**config.mk**
```make
export PLATFORM = asap7
export DESIGN_NAME = ccip_c0_rr_arbiter
export DESIGN_NICKNAME = d
export VERILOG_FILES = /design/src/rtl/ccip_arb_pkg.sv /design/src/rtl/rr_grant.sv /design/src/rtl/ccip_c0_rr_arbiter.sv
export SDC_FILE = /design/constraint.sdc
export NUM_CORES = 1
export LEC_CHECK = 0
export BUFFER_PORTS_ARGS = -buffer_cell BUFx4_ASAP7_75t_R
export CORE_AREA = 1 1 46.6 46.8
export CORNER = TC
export DETAILED_ROUTE_END_ITERATION = 7
export DIE_AREA = 0 0 47.6 47.8
export PLACE_DENSITY_LB_ADDON = 0.2
export SYNTH_ARGS = -nofsm -noshare
export SYNTH_HDL_FRONTEND = slang
export SYNTH_SLANG_ARGS = --single-unit
```
**constraint.sdc**
```tcl
# times in ps, capacitances in fF
create_clock -name clk -period 506 [get_ports clk]
set_input_delay 50.6 -clock clk [delete_from_list [all_inputs] [get_ports clk]]
set_output_delay 50.6 -clock clk [all_outputs]
set_load 1 [all_outputs]
```
**src/rtl/ccip_arb_pkg.sv**
```systemverilog
// Shared types and helpers for the CCI-P channel arbiters: mdata packing and
// the round-robin search used by rr_grant.
package ccip_arb_pkg;

  localparam int unsigned CL_ADDR_W   = 42;
  localparam int unsigned MDATA_W     = 16;
  localparam int unsigned CL_DATA_W   = 512;
  localparam int unsigned MAX_CLIENTS = 8;

  typedef struct packed {
    logic       found;
    logic [2:0] idx;
  } rr_pick_t;

  // Client id sits in the top id_bits of mdata, the tag fills the rest.
  function automatic logic [MDATA_W-1:0] pack_mdata(
    input logic [2:0]         id,
    input logic [MDATA_W-1:0] tag,
    input int unsigned        id_bits
  );
    logic [MDATA_W-1:0] tag_mask;
    tag_mask   = (16'd1 << (MDATA_W - id_bits)) - 16'd1;
    pack_mdata = (MDATA_W'(id) << (MDATA_W - id_bits)) | (tag & tag_mask);
  endfunction

  function automatic logic [2:0] unpack_id(
    input logic [MDATA_W-1:0] mdata,
    input int unsigned        id_bits
  );
    unpack_id = 3'(mdata >> (MDATA_W - id_bits));
  endfunction

  // First set bit of valid_vec at or after ptr, wrapping within n entries.
  function automatic rr_pick_t find_next_rr(
    input logic [MAX_CLIENTS-1:0] valid_vec,
    input logic [2:0]             ptr,
    input int unsigned            n
  );
    rr_pick_t    r;
    int unsigned j;
    r = '0;
    for (int unsigned k = 0; k < MAX_CLIENTS; k++) begin
      if (k < n && !r.found) begin
        j = (32'(ptr) + k) % n;
        if (valid_vec[j]) begin
          r.found = 1'b1;
          r.idx   = 3'(j);
        end
      end
    end
    find_next_rr = r;
  endfunction

endpackage

```
**src/rtl/rr_grant.sv**
```systemverilog
// Parameterized round-robin picker; owns the rotating priority pointer.
module rr_grant
  import ccip_arb_pkg::*;
#(
  parameter int unsigned N = 4,
  localparam int unsigned IW = (N > 1) ? $clog2(N) : 1
) (
  input  logic          clk,
  input  logic          reset,
  input  logic [N-1:0]  req,
  output logic          gnt_valid,
  output logic [IW-1:0] gnt_idx
);

  logic [IW-1:0] rr_ptr;
  rr_pick_t      pick;

  always_comb begin
    pick      = find_next_rr(MAX_CLIENTS'(req), 3'(rr_ptr), N);
    gnt_valid = pick.found;
    gnt_idx   = pick.idx[IW-1:0];
  end

  always_ff @(posedge clk) begin
    if (reset) begin
      rr_ptr <= '0;
    end else if (gnt_valid) begin
      rr_ptr <= (gnt_idx == IW'(N - 1)) ? '0 : gnt_idx + IW'(1);
    end
  end

endmodule

```
**src/rtl/ccip_c0_rr_arbiter.sv**
```systemverilog
// CCI-P c0 read-request arbiter: round-robin grant with per-client credits,
// registered issue to MPF, and mdata-routed response return.
module ccip_c0_rr_arbiter
  import ccip_arb_pkg::*;
#(
  parameter int unsigned NUM_CLIENTS     = 4,
  parameter int unsigned ID_BITS         = $clog2(NUM_CLIENTS),
  parameter int unsigned TAG_BITS        = 16 - ID_BITS,
  parameter int unsigned MAX_OUTSTANDING = 64,
  parameter int unsigned CNT_W           = $clog2(MAX_OUTSTANDING + 1)
) (
  input  logic                            clk,
  input  logic                            reset,
  input  logic [NUM_CLIENTS-1:0]          client_rd_valid,
  input  logic [NUM_CLIENTS*42-1:0]       client_rd_addr,
  input  logic [NUM_CLIENTS*TAG_BITS-1:0] client_rd_tag,
  output logic [NUM_CLIENTS-1:0]          client_rd_ready,
  output logic [NUM_CLIENTS-1:0]          client_rsp_valid,
  output logic [511:0]                    client_rsp_data,
  output logic [TAG_BITS-1:0]             client_rsp_tag,
  output logic                            c0_tx_valid,
  output logic [41:0]                     c0_tx_addr,
  output logic [15:0]                     c0_tx_mdata,
  input  logic                            c0_tx_alm_full,
  input  logic                            c0_rx_rd_valid,
  input  logic [511:0]                    c0_rx_data,
  input  logic [15:0]                     c0_rx_mdata,
  output logic [NUM_CLIENTS*CNT_W-1:0]    outstanding,
  output logic                            err_bad_id
);

  logic [CNT_W-1:0]       count [NUM_CLIENTS];
  logic [NUM_CLIENTS-1:0] eligible;
  logic                   gnt_valid;
  logic [ID_BITS-1:0]     gnt_idx;
  logic [CL_ADDR_W-1:0]   sel_addr;
  logic [TAG_BITS-1:0]    sel_tag;
  logic [ID_BITS-1:0]     rx_id;
  logic [NUM_CLIENTS-1:0] rx_hit;
  logic                   rx_bad;

  always_comb begin
    for (int unsigned i = 0; i < NUM_CLIENTS; i++) begin
      eligible[i] = client_rd_valid[i] && (count[i] < CNT_W'(MAX_OUTSTANDING))
                    && !c0_tx_alm_full && !reset;
    end
  end

  rr_grant #(.N(NUM_CLIENTS)) u_rr_grant (
    .clk       (clk),
    .reset     (reset),
    .req       (eligible),
    .gnt_valid (gnt_valid),
    .gnt_idx   (gnt_idx)
  );

  always_comb begin
    client_rd_ready = '0;
    sel_addr        = '0;
    sel_tag         = '0;
    for (int unsigned i = 0; i < NUM_CLIENTS; i++) begin
      if (gnt_idx == ID_BITS'(i)) begin
        client_rd_ready[i] = gnt_valid;
        sel_addr           = client_rd_addr[i*CL_ADDR_W +: CL_ADDR_W];
        sel_tag            = client_rd_tag[i*TAG_BITS +: TAG_BITS];
      end
    end
  end

  // Ids beyond NUM_CLIENTS match no client and are flagged instead of routed.
  always_comb begin
    rx_id = ID_BITS'(unpack_id(c0_rx_mdata, ID_BITS));
    for (int unsigned i = 0; i < NUM_CLIENTS; i++) begin
      rx_hit[i] = c0_rx_rd_valid && (rx_id == ID_BITS'(i));
    end
    rx_bad = c0_rx_rd_valid && !(|rx_hit);
  end

  always_ff @(posedge clk) begin
    if (reset) begin
      c0_tx_valid <= 1'b0;
      c0_tx_addr  <= '0;
      c0_tx_mdata <= '0;
    end else begin
      c0_tx_valid <= gnt_valid;
      if (gnt_valid) begin
        c0_tx_addr  <= sel_addr;
        c0_tx_mdata <= pack_mdata(3'(gnt_idx), MDATA_W'(sel_tag), ID_BITS);
      end
    end
  end

  // A same-cycle grant and response cancel; a lone response saturates at zero.
  always_ff @(posedge clk) begin
    for (int unsigned i = 0; i < NUM_CLIENTS; i++) begin
      if (reset) begin
        count[i] <= '0;
      end else if (client_rd_ready[i] && !rx_hit[i]) begin
        count[i] <= count[i] + CNT_W'(1);
      end else if (!client_rd_ready[i] && rx_hit[i] && count[i] != '0) begin
        count[i] <= count[i] - CNT_W'(1);
      end
    end
  end

  always_ff @(posedge clk) begin
    if (reset) begin
      client_rsp_valid <= '0;
      client_rsp_data  <= '0;
      client_rsp_tag   <= '0;
      err_bad_id       <= 1'b0;
    end else begin
      client_rsp_valid <= rx_hit;
      if (|rx_hit) begin
        client_rsp_data <= c0_rx_data;
        client_rsp_tag  <= c0_rx_mdata[TAG_BITS-1:0];
      end
      if (rx_bad) begin
        err_bad_id <= 1'b1;
      end
    end
  end

  always_comb begin
    outstanding = '0;
    for (int unsigned i = 0; i < NUM_CLIENTS; i++) begin
      outstanding[i*CNT_W +: CNT_W] = count[i];
    end
  end

endmodule

```
* Yosys cells after proc, flatten, opt, wreduce, memory -nomap -nowiden
Memory sizes are Yosys's and may differ from the RTL's.
Cells that the tools add are included.
** Operators by class
- Add/subtract/negate cells :: 12
- Multiply operators :: 0
- Div/mod/pow operators :: 0
- Order comparisons :: 8
- Eq/ne operators :: 6
- Shifts and indexed selects :: 0
- Mux-type cells :: 66
- Bitwise gates (word level) :: 9
- Reduce and logical (&&, ||, !) cells :: 47
** Operators by type and width (count)
- $mux W42 :: 4
- $mux W14 :: 4
- $mux W7 :: 8
- $mux W1 :: 38
- $logic_and A1 B1 Y1 :: 29
- $add A7 B1 Y7 const B :: 4
- $lt A7 B7 Y1 const B :: 4
- $mux W4 :: 7
- $reduce_bool A7 Y1 :: 4
- $sub A7 B1 Y7 const B :: 4
- $lt A2 B4 Y1 const B :: 4
- $or A16 B14 Y16 :: 1
- $logic_not A1 Y1 :: 11
- $bmux W1 S2 :: 4
- $eq A2 B2 Y1 const B :: 4
- $or A1 B1 Y1 :: 8
- $add A2 B1 Y2 const B :: 2
- $add A2 B2 Y2 const B :: 2
- $eq A2 B1 Y1 const B :: 2
- $logic_not A2 Y1 :: 2
- $reduce_or A4 Y1 :: 1
- $mux W2 :: 1
** Word-level totals
- Register bits after elaboration :: 592
- Bits in latches :: 0
- RAM bits :: 28
- Bits in read-only memories :: 0
- Bits of input ports :: 760
- Logic and storage cells :: 157
- Memories :: 1
** Memory list
- count :: words 4, bits a word 7, rd ports 4, clocked after Yosys merged registers in 0, wr ports 4, RTL line ccip_c0_rr_arbiter.sv:32 : logic [CNT_W-1:0] count [NUM_CLIENTS];

* Logic depth before layout (Yosys ltp)
Gate-level depths: netlist of the first run.
An unclocked memory read counts as a cell.
- Depth after elaboration :: 24
- Mapped depth :: 13
- Mapped depth without buffers :: 11

* By module
From an unflattened synthesis of the first run, not the netlist that was laid out.
** Second synthesis, totals
- Cell total of the unflattened synthesis :: 3124
- Area, all modules :: 393.237 um^2
** By module, submodules not included
- ccip_c0_rr_arbiter :: times used 1, cells each 3104, area each 390.729 um^2
- rr_grant :: times used 1, cells each 20, area each 2.508 um^2

* Least setup slack after synthesis of the first run
OpenSTA, ideal clock, no wires.
- Path type :: input to register
- Start :: input port reset
- End :: memory count[2][6] (netlist name)
- Arrival time :: 372.5 ps
- Data required time :: 485.5 ps
- Setup slack :: 113.0 ps
- Stages on the path :: 13
- Cell sequence :: OR2x6 BUFx12f OR3x1 AO222x2 AOI21x1 BUFx3 FAx1 OR3x1 OR3x1 INVx1 AO33x2 NAND2x1 NAND2x1
** RTL lines
- start: declaration :: RTL line ccip_c0_rr_arbiter.sv:13 : input logic reset,
- end: declaration :: RTL line ccip_c0_rr_arbiter.sv:32

==> results of run 1 <==
==> logic make-up after synthesis <==
group | Yosys count | share of synthesized area (%)
AO/OA/AOI/OAI | 804 | 23.94
XOR/XNOR | 2 | 0.08158
adder cells (fa/ha/maj) | 1 | 0.05191
buffers and inverters | 881 | 11.79
flip-flops | 619 | 45.91
other | 1 | 0.01112
AND/OR/NAND/NOR | 812 | 18.22
==> power breakdown <==
group / internal, mW / leakage (nW) / switching, mW
Sequential: 1.58 / 141 / 0.0829
Clock: 0.874 / 32.7 / 0.584
Combinational: 0.604 / 397 / 0.382
Total: 3.06 / 570 / 1.05
==> critical path, cell delays in order (launching register included) <==
cell and delay, ps:
DFFHQNx1 78, NAND2x1 49, AOI21x1 30, AO21x1 39, NOR2x1 18, BUFx3 47
BUFx4 49
==> repair_timing <==
item | CTS | global route
hold endpoints to repair | 541 | 0
hold buffers | 701 | 0
endpoints found under the setup margin | 0 | 0
==> registers in the layout (all words and copies together) (netlist names) <==
register and cells:
client_rsp_valid 4, count 28, client_rsp_tag 14, c0_tx_valid 1
client_rsp_data 512, u_rr_grant.rr_ptr 2, c0_tx_addr 42, c0_tx_mdata 16
==> stage by stage <==
| step | util (%) | instance area (um2) | std cells |
|---|---|---|---|
| after global placement | 25.61 | 532.1 | 4714 |
| after detailed placement | 25.61 | 532.1 | 4714 |
| after global routing | 29.14 | 605.2 | 5484 |
| after floorplan | - | 393.2 | 3120 |
| after CTS | 29.11 | 604.7 | 5483 |
| final | 29.14 | 605.2 | 5484 |
==> worst paths after layout <==
check / start / cells after the start / end / slack [ps]
setup / recovery: count[2][6] / 6 / client_rd_ready[3] / 30
setup reg to reg: count[2][6] / 8 / c0_tx_addr[0] / 95
hold / removal: c0_rx_data[273] / 3 / client_rsp_data[273] / 14
hold reg to reg: count[2][5] / 1 / count[2][5] / 61
==> metal layers <==
metal / part of all wire [%] / vias up / wire [um] / track usage, %
M1: - / 13991 / - / -
M5: 8.4 / 6 / 1447 / 3.998
M4: 15 / 783 / 2519 / 6.008
M3: 40 / 2503 / 6893 / 14.99
M2: 37 / 19206 / 6311 / 18.16
M6: 0 / 2 / 0 / 0
M7: 0 / - / 0 / 0
==> synthesized netlist by cell type, types with 8 or more instances <==
master,n
AND4x1,8
AO221x1,62
INVx1,635
AND3x1,20
BUFx2,233
AOI21x1,11
OA21x2,83
AND2x2,134
OA211x2,583
DFFHQNx1,619
OAI21x1,10
AO21x1,35
OR3x1,66
NOR2x1,15
NAND2x1,549
==> cell type report <==
cell class,count,area share [%]
timing repair buffer,2119,32.48
sequential,619,29.83
multi-input combinational,1619,27.48
inverter,635,4.604
clock buffer,61,3.274
tap,423,2.038
clock inverter,7,0.2939
tie,1,0.007228
==> flow_summary.ini, run 1 <==
[clock_network]
tritoncts = built
clock-sinks = 619
h-tree-depth = 2
post_cts_resize_count = 0
maximum_clock_path_buffer_count = 3
clk_latency_ps = 94
clk_root_buffer_cell = BUFx16f
clk_pin_slew_ps = 19
cts.repair_timing.setup_buffer_count = 0
numCtsBuffers = 40

[logic_synthesis]
synthesis.yosys.warnings = 1
synthTopCellsByArea = DFFHQNx1 (46%), OA211x2 (17%), NAND2x1 (12%), INVx1 (7.1%), BUFx2 (4.3%)
post_synth.cell_area_avg_um2 = 0.1260
synth_flop_cell = DFFHQNx1
netlist-cell-type-count = 42
synth_sequential_area_ratio_pct = 45.91
mapped_cells = 3120
synth_top_area_share_pct = 45.91
post-synth-top-area-cell = DFFHQNx1
synth-seq-cells = 619
syn_nets = 3881
synth_async_sr_flop_share_pct = 0
post_synth_instance_area_um2 = 393.2

[worst_hold_path]
worstHoldPathType = input pin to flip-flop

[detailed_routing]
ant_nets = 0
drt_iter0_markers = 864
routed_wire_length_per_instance_um = 3.131
vias = 36491
drcViolationCount = 0
length_of_the_first_detailed_routing_pass_in_iterations = 4
drt-total-wl_um = 17170
vias_per_cell = 6.654

[power_and_ir_drop]
report.power.total_mw = 4.107
power_leakage_nw = 570.1
power_density_nw_per_um2 = 6786
ir_worst_vdd_mv = 2.504

[cells_and_area]
seqCellArea_um2 = 180.5
insertedDiodeCount = 0
flow.area_growth_from_synthesis_pct = 53.92
layout-drive-gt1-share_pct = 59.43
fin_nets = 5796
n_fill_cell = 9668
multiInputGateArea_um2 = 166.3
layout_commonest_cell = BUFx4
highest_count_cells_in_the_layout_ignoring_fill_and_taps = BUFx4 (1380), BUFx2 (708), INVx1 (633), DFFHQNx1 (619), OA211x2 (583)

[timing]
holdWs_ps = 14.49
grt_setup_unrepaired = no
slew_hr_pct = 23.32
final.period_utilization_pct = 93.98
fmax_ghz = 2.103
maxSlewViolCount = 0
timing.final.setup_violations = 0
setup_tns_ps = 0
hold_viol = 0
worst_clock_skew_ps = 10.74
worst_pin_slew_ps = 245.4
post-route-worst-setup-slack_ps = 30.47
final_period_minus_worst_setup_slack_ps = 475.5

[status]
status = complete, no violations

[floorplan]
row_count = 169
io-pin-count = 1382
initial_core_util_pct = 18.93
die-width_um = 47.60
fp.dieArea_um2 = 2275
core_area_um2 = 2077
fp.dieH_um = 47.80

[setup_path]
worst_setup_path_start_kind = flip-flop
cp_max_fo = 34
worst-setup-path-type = flip-flop to output port
setup.worst_path.end_class = output port
worst-endpoint-arrival_ps = 425
worstPathRequired_ps = 455

[global_route]
wire_length_of_the_first_global_routing_pass_um = 23430
pin_count_of_the_biggest_net_entering_global_routing = 127
grt_pass1_vias = 33947
globalRouteTotalUtil_pct = 8.669
globalRouteOverflowTotal = 0

[placed_design]
dp_worst_setup_slack_ps = 73.41
gp_routability_congestion = 0.5911
dp_hpwl_um = 13560
port_buffer_count = 1380

[run]
maxCapViolCount = 0
No activity file was read; power rests on OpenSTA's default activity.
==> run 2: changes to the inputs <==
CORE_AREA = 0.5 0.5 46.1 46.3   (was 1 1 46.6 46.8)
DIE_AREA = 0 0 46.6 46.8   (was 0 0 47.6 47.8)
clock period = 450 ps   (was 506 ps; I/O delays follow)
==> flow_summary.ini, run 2 (synthesis results as in run 1) <==
[status]
status = complete, no violations

[cells_and_area]
stdcell_count = 5753
largest_registers_ranked_by_flip_flop_count = client_rsp_data (512), c0_tx_addr (42), count (28)
layout-drive-gt1-share_pct = 61.50
highest_count_cells_in_the_layout_ignoring_fill_and_taps = BUFx4 (1380), BUFx2 (966), INVx1 (632), DFFHQNx1 (619), OA211x2 (583)
fin_nets = 6062
max_flop_register = client_rsp_data
layout_commonest_cell = BUFx4
flow.area_growth_from_synthesis_pct = 59.42
insertedDiodeCount = 0
largest_register_ffs = 512

[global_route]
pin_count_of_the_biggest_net_entering_global_routing = 156
grt_pass1_vias = 35778
wire_length_of_the_first_global_routing_pass_um = 22740
globalRouteTotalUtil_pct = 8.643
globalRouteOverflowTotal = 0

[timing]
hold_viol = 0
fmax_ghz = 2.373
worst_pin_slew_ps = 311.5
timing.final.setup_violations = 0
setup_tns_ps = 0
slew_hr_pct = 2.656
worst_clock_skew_ps = 9.805
final_period_minus_worst_setup_slack_ps = 421.4
grt_setup_unrepaired = no
final.period_utilization_pct = 93.65
maxSlewViolCount = 0

[floorplan]
row_count = 169
initial_core_util_pct = 18.93
fp.dieArea_um2 = 2181
io-pin-count = 1382
fp.dieH_um = 46.80
die-width_um = 46.60
core_area_um2 = 2077

[power_and_ir_drop]
ir_worst_vdd_mv = 3.408
comb_power_share_pct = 23.8
sw_frac_of_total_pct = 24.63
report.power.total_mw = 4.828
p_seq_share_pct = 38.7
p_int_mw = 3.638
total_switching_power_mw = 1.189
power_leakage_nw = 593.7
power_density_nw_per_um2 = 7703
clock_power_share_pct = 37.5

[clock_network]
clk_root_buffer_cell = BUFx16f
h-tree-depth = 2
clk_latency_ps = 91
tritoncts = built
cts.repair_timing.setup_buffer_count = 0
clk_pin_slew_ps = 18
numCtsBuffers = 41
maximum_clock_path_buffer_count = 3
clock-sinks = 619

[detailed_routing]
ant_nets = 0
vias_per_cell = 6.511
routed_wire_length_per_instance_um = 2.834
vias = 37455
drt-total-wl_um = 16300
length_of_the_first_detailed_routing_pass_in_iterations = 6
drcViolationCount = 0
drt_iter0_markers = 914

[placed_design]
port_buffer_count = 1380
placed_cells_incl_taps = 4721
dp_hpwl_um = 12610
gp_routability_congestion = 0.5952

[setup_path]
worst-endpoint-arrival_ps = 376
worst-setup-path-type = flip-flop to output port
setup.worst_path.end_class = output port
worst_setup_path_start_kind = flip-flop
cp_max_fo = 34
worstPathRequired_ps = 405

[worst_hold_path]
worstHoldPathType = input pin to flip-flop

[run]
maxCapViolCount = 0
==> run 2: changes by cell type in the layout (fill, tap and decap cells not counted), sizes merged <==
cell,before,now
BUF,2180,2451
CKINVDC,4,1
INV,638,639
==> run 2: critical path, cell delays in order (launching register included) <==
cell	delay, ps
DFFHQNx1	58
BUFx3	26
AND2x2	26
AND3x1	26
OA21x2	29
NOR2x1	12
BUFx3	33
BUFx4	53
==> run 2: cell type report <==
cell class,count,area (um2)
Inverter,635,27.88
Sequential cell,619,180.5
Tie cell,1,0.04374
Fill cell,9959,1450
Tap cell,423,12.33
Clock buffer,67,23.23
Multi-Input combinational cell,1619,166.3
Timing Repair Buffer,2384,215.9
Clock inverter,5,0.6853
==> run 2: timing repair <==
item	in CTS	in global routing
setup endpoints to repair	0	1
hold buffers	959	0
endpoints found under the hold margin	550	0
gates resized for setup	0	1
==> run 2: stage by stage <==
step                      hold WS, ps  util [%]  setup WS, ps  instance area, um2
after detailed placement        59.09     25.64         43.37               532.5
final                           13.14     30.18         28.58               626.8
after CTS                      -1.150     30.16         3.840               626.4
after global placement          58.00     25.64         44.44               532.5
after global routing            2.590     30.18         7.942               626.8
after floorplan                 49.31         -         57.73               393.2
==> run 2: worst paths after layout <==
kind | startpoint | cells after the start | slack (ps) | end
worst max-delay path | count[0][6] | 7 | 29 | client_rd_ready[3]
worst min-delay path | c0_rx_data[154] | 3 | 13 | client_rsp_data[154]
worst max register to register | count[2][6] | 8 | 47 | c0_tx_addr[33]
worst min register to register | count[3][6] | 1 | 60 | count[3][6]
==> run 2: power groups by stage <==
stage / Combinational, mW / Sequential, mW / Clock [mW]
global placement: 1.01 / 1.92 / 0
global route: 1.21 / 1.87 / 1.89
floorplan: 0.524 / 1.90 / 0
detailed placement: 1.00 / 1.92 / 0
finish: 1.15 / 1.87 / 1.81
CTS: 1.16 / 1.87 / 1.84
==> run 2: per-layer routing <==
metal | routed length, um | track usage [%]
M3 | 6706 | 15.30
M5 | 1296 | 4.044
M7 | 0 | 0
M6 | 0 | 0
M4 | 2363 | 5.837
M2 | 5937 | 17.77
==> run 3: changes to the inputs <==
CELL_PAD_IN_SITES_DETAIL_PLACEMENT = 1   (was not set)
CELL_PAD_IN_SITES_GLOBAL_PLACEMENT = 1   (was not set)
CORE_AREA = 0.5 0.5 46.4 46.6   (was 0.5 0.5 46.1 46.3)
DIE_AREA = 0 0 46.9 47.1   (was 0 0 46.6 46.8)
SKIP_LAST_GASP = 1   (was not set)
==> flow_summary.ini, run 3 (synthesis results as in run 1) <==
[placed_design]
port_buffer_count = 1380
placed_cells_incl_taps = 4719
gp_routability_congestion = 0.5936
dp_hpwl_um = 13470

[floorplan]
fp.dieH_um = 47.10
io-pin-count = 1382
core_area_um2 = 2104
fp.dieArea_um2 = 2209
row_count = 170
die-width_um = 46.90
initial_core_util_pct = 18.68

[global_route]
grt_pass1_vias = 35957
globalRouteOverflowTotal = 0
globalRouteTotalUtil_pct = 9.116
pin_count_of_the_biggest_net_entering_global_routing = 136
wire_length_of_the_first_global_routing_pass_um = 23990

[clock_network]
clk_latency_ps = 90
maximum_clock_path_buffer_count = 3
h-tree-depth = 2
clock-sinks = 619
clk_root_buffer_cell = BUFx16f
clk_pin_slew_ps = 15
numCtsBuffers = 41
tritoncts = built

[setup_path]
timing.critical_path.slowest_cell_delay_ps = 77
worst_setup_path_start_kind = flip-flop
worst-setup-path-type = flip-flop to output port
worst-endpoint-arrival_ps = 382
worstPathRequired_ps = 405
setup.worst_path.end_class = output port
cp_max_fo = 25
timing.critical_path.buf_inv = 2
cp_cell_sequence = INVx1 -> AND4x1 -> OAI21x1 -> AND2x2 -> BUFx4
path_delay_family = buffers and inverters
highest_delay_cell_along_the_critical_path = DFFHQNx1

[detailed_routing]
vias_per_cell = 6.498
drcViolationCount = 0
length_of_the_first_detailed_routing_pass_in_iterations = 6
vias = 37782
drt-total-wl_um = 17420
drt_iter0_markers = 850
ant_nets = 0
routed_wire_length_per_instance_um = 2.997

[status]
status = complete, but fails checks
failing_checks = slew limit

[cells_and_area]
highest_count_cells_in_the_layout_ignoring_fill_and_taps = BUFx4 (1380), BUFx2 (1018), INVx1 (633), DFFHQNx1 (619), OA211x2 (583)
stdcell_count = 5814
flow.area_growth_from_synthesis_pct = 61.19
layout_commonest_cell = BUFx4
largest_registers_ranked_by_flip_flop_count = client_rsp_data (512), c0_tx_addr (42), count (28)
largest_register_ffs = 512
max_flop_register = client_rsp_data
fin_nets = 6117
insertedDiodeCount = 0
layout-drive-gt1-share_pct = 61.92

[timing]
maxSlewViolCount = 23
timing.final.setup_violations = 0
final_period_minus_worst_setup_slack_ps = 426.5
slew_hr_pct = -6.609
fmax_ghz = 2.344
worst_pin_slew_ps = 341.1
final.period_utilization_pct = 94.79
setup_tns_ps = 0
hold_viol = 0
grt_setup_unrepaired = no
worst_clock_skew_ps = 8.781

[power_and_ir_drop]
power_density_nw_per_um2 = 7692
power_leakage_nw = 601.2
ir_worst_vdd_mv = 3.604
clock_power_share_pct = 37.8
sw_frac_of_total_pct = 24.99
comb_power_share_pct = 23.9
p_seq_share_pct = 38.3
total_switching_power_mw = 1.218
p_int_mw = 3.656

[run]
maxCapViolCount = 0

[worst_hold_path]
worstHoldPathType = input pin to flip-flop
## run 3: per-layer routing
layer	vias to the layer above	track usage, %	wire (um)
M7	-	0	0
M4	810	6.399	2386
M5	8	4.217	1396
M6	0	0	1
M3	2327	16.60	7369
M2	19998	17.97	6270
M1	14639	-	-
## run 3: worst paths after layout
| kind | start | end | slack [ps] | cells past startpoint |
|---|---|---|---|---|
| min reg2reg | count[3][6] | count[3][6] | 61 | 1 |
| min | client_rd_tag[1] | c0_tx_mdata[1] | 8 | 3 |
| max | u_rr_grant.rr_ptr[1] | client_rd_ready[1] | 23 | 5 |
| max reg2reg | count[3][6] | c0_tx_addr[27] | 57 | 8 |
## run 3: repair_timing
item	4_1_cts	5_1_grt
setup buffers	0	0
hold buffers	960	55
gates resized for setup	1	0
endpoints found under the setup margin	1	0
endpoints found under the hold margin	562	52
## run 3: final cells by class
class                   instances  area (um2)
fillers                     11762        1471
inverters                     635       27.86
repair buffers               2439       221.6
clock inverters                 9       1.779
multi-input cells            1619       166.4
clock buffers                  66       23.23
flip-flops and latches        619       180.5
tie cells                       1     0.04374
well taps                     426       12.42
## run 3: per-stage QoR
stage          total power, mW  setup WS [ps]  utilization, %  area (um2)  hold slack, ps
2_1_floorplan            2.429          57.73               -       393.2           49.31
5_1_grt                  5.021          5.788           30.12       633.8          0.2059
3_5_place_dp             2.934          25.49           25.31       532.5           60.05
4_1_cts                  4.908          15.69           29.82       627.6          -17.94
3_3_place_gp             2.933          31.67           25.31       532.5           59.29
6_report                 4.875          23.46           30.12       633.8           8.399
## run 3: power by group through the flow
stage,Clock (mW),Sequential [mW],Combinational [mW]
floorplan,0,1.90,0.524
global placement,0,1.92,1.02
detailed placement,0,1.92,1.01
CTS,1.87,1.87,1.17
global route,1.92,1.87,1.23
finish,1.84,1.87,1.17
## run 3: worst register-to-register path, delay by kind of cell (launching register included)
| kind | cells | stage delay (ps) |
|---|---|---|
| AO/OA/AOI/OAI | 4 | 165 |
| buffers and inverters | 1 | 19 |
| flip-flops | 1 | 63 |
| AND/OR/NAND/NOR | 3 | 132 |
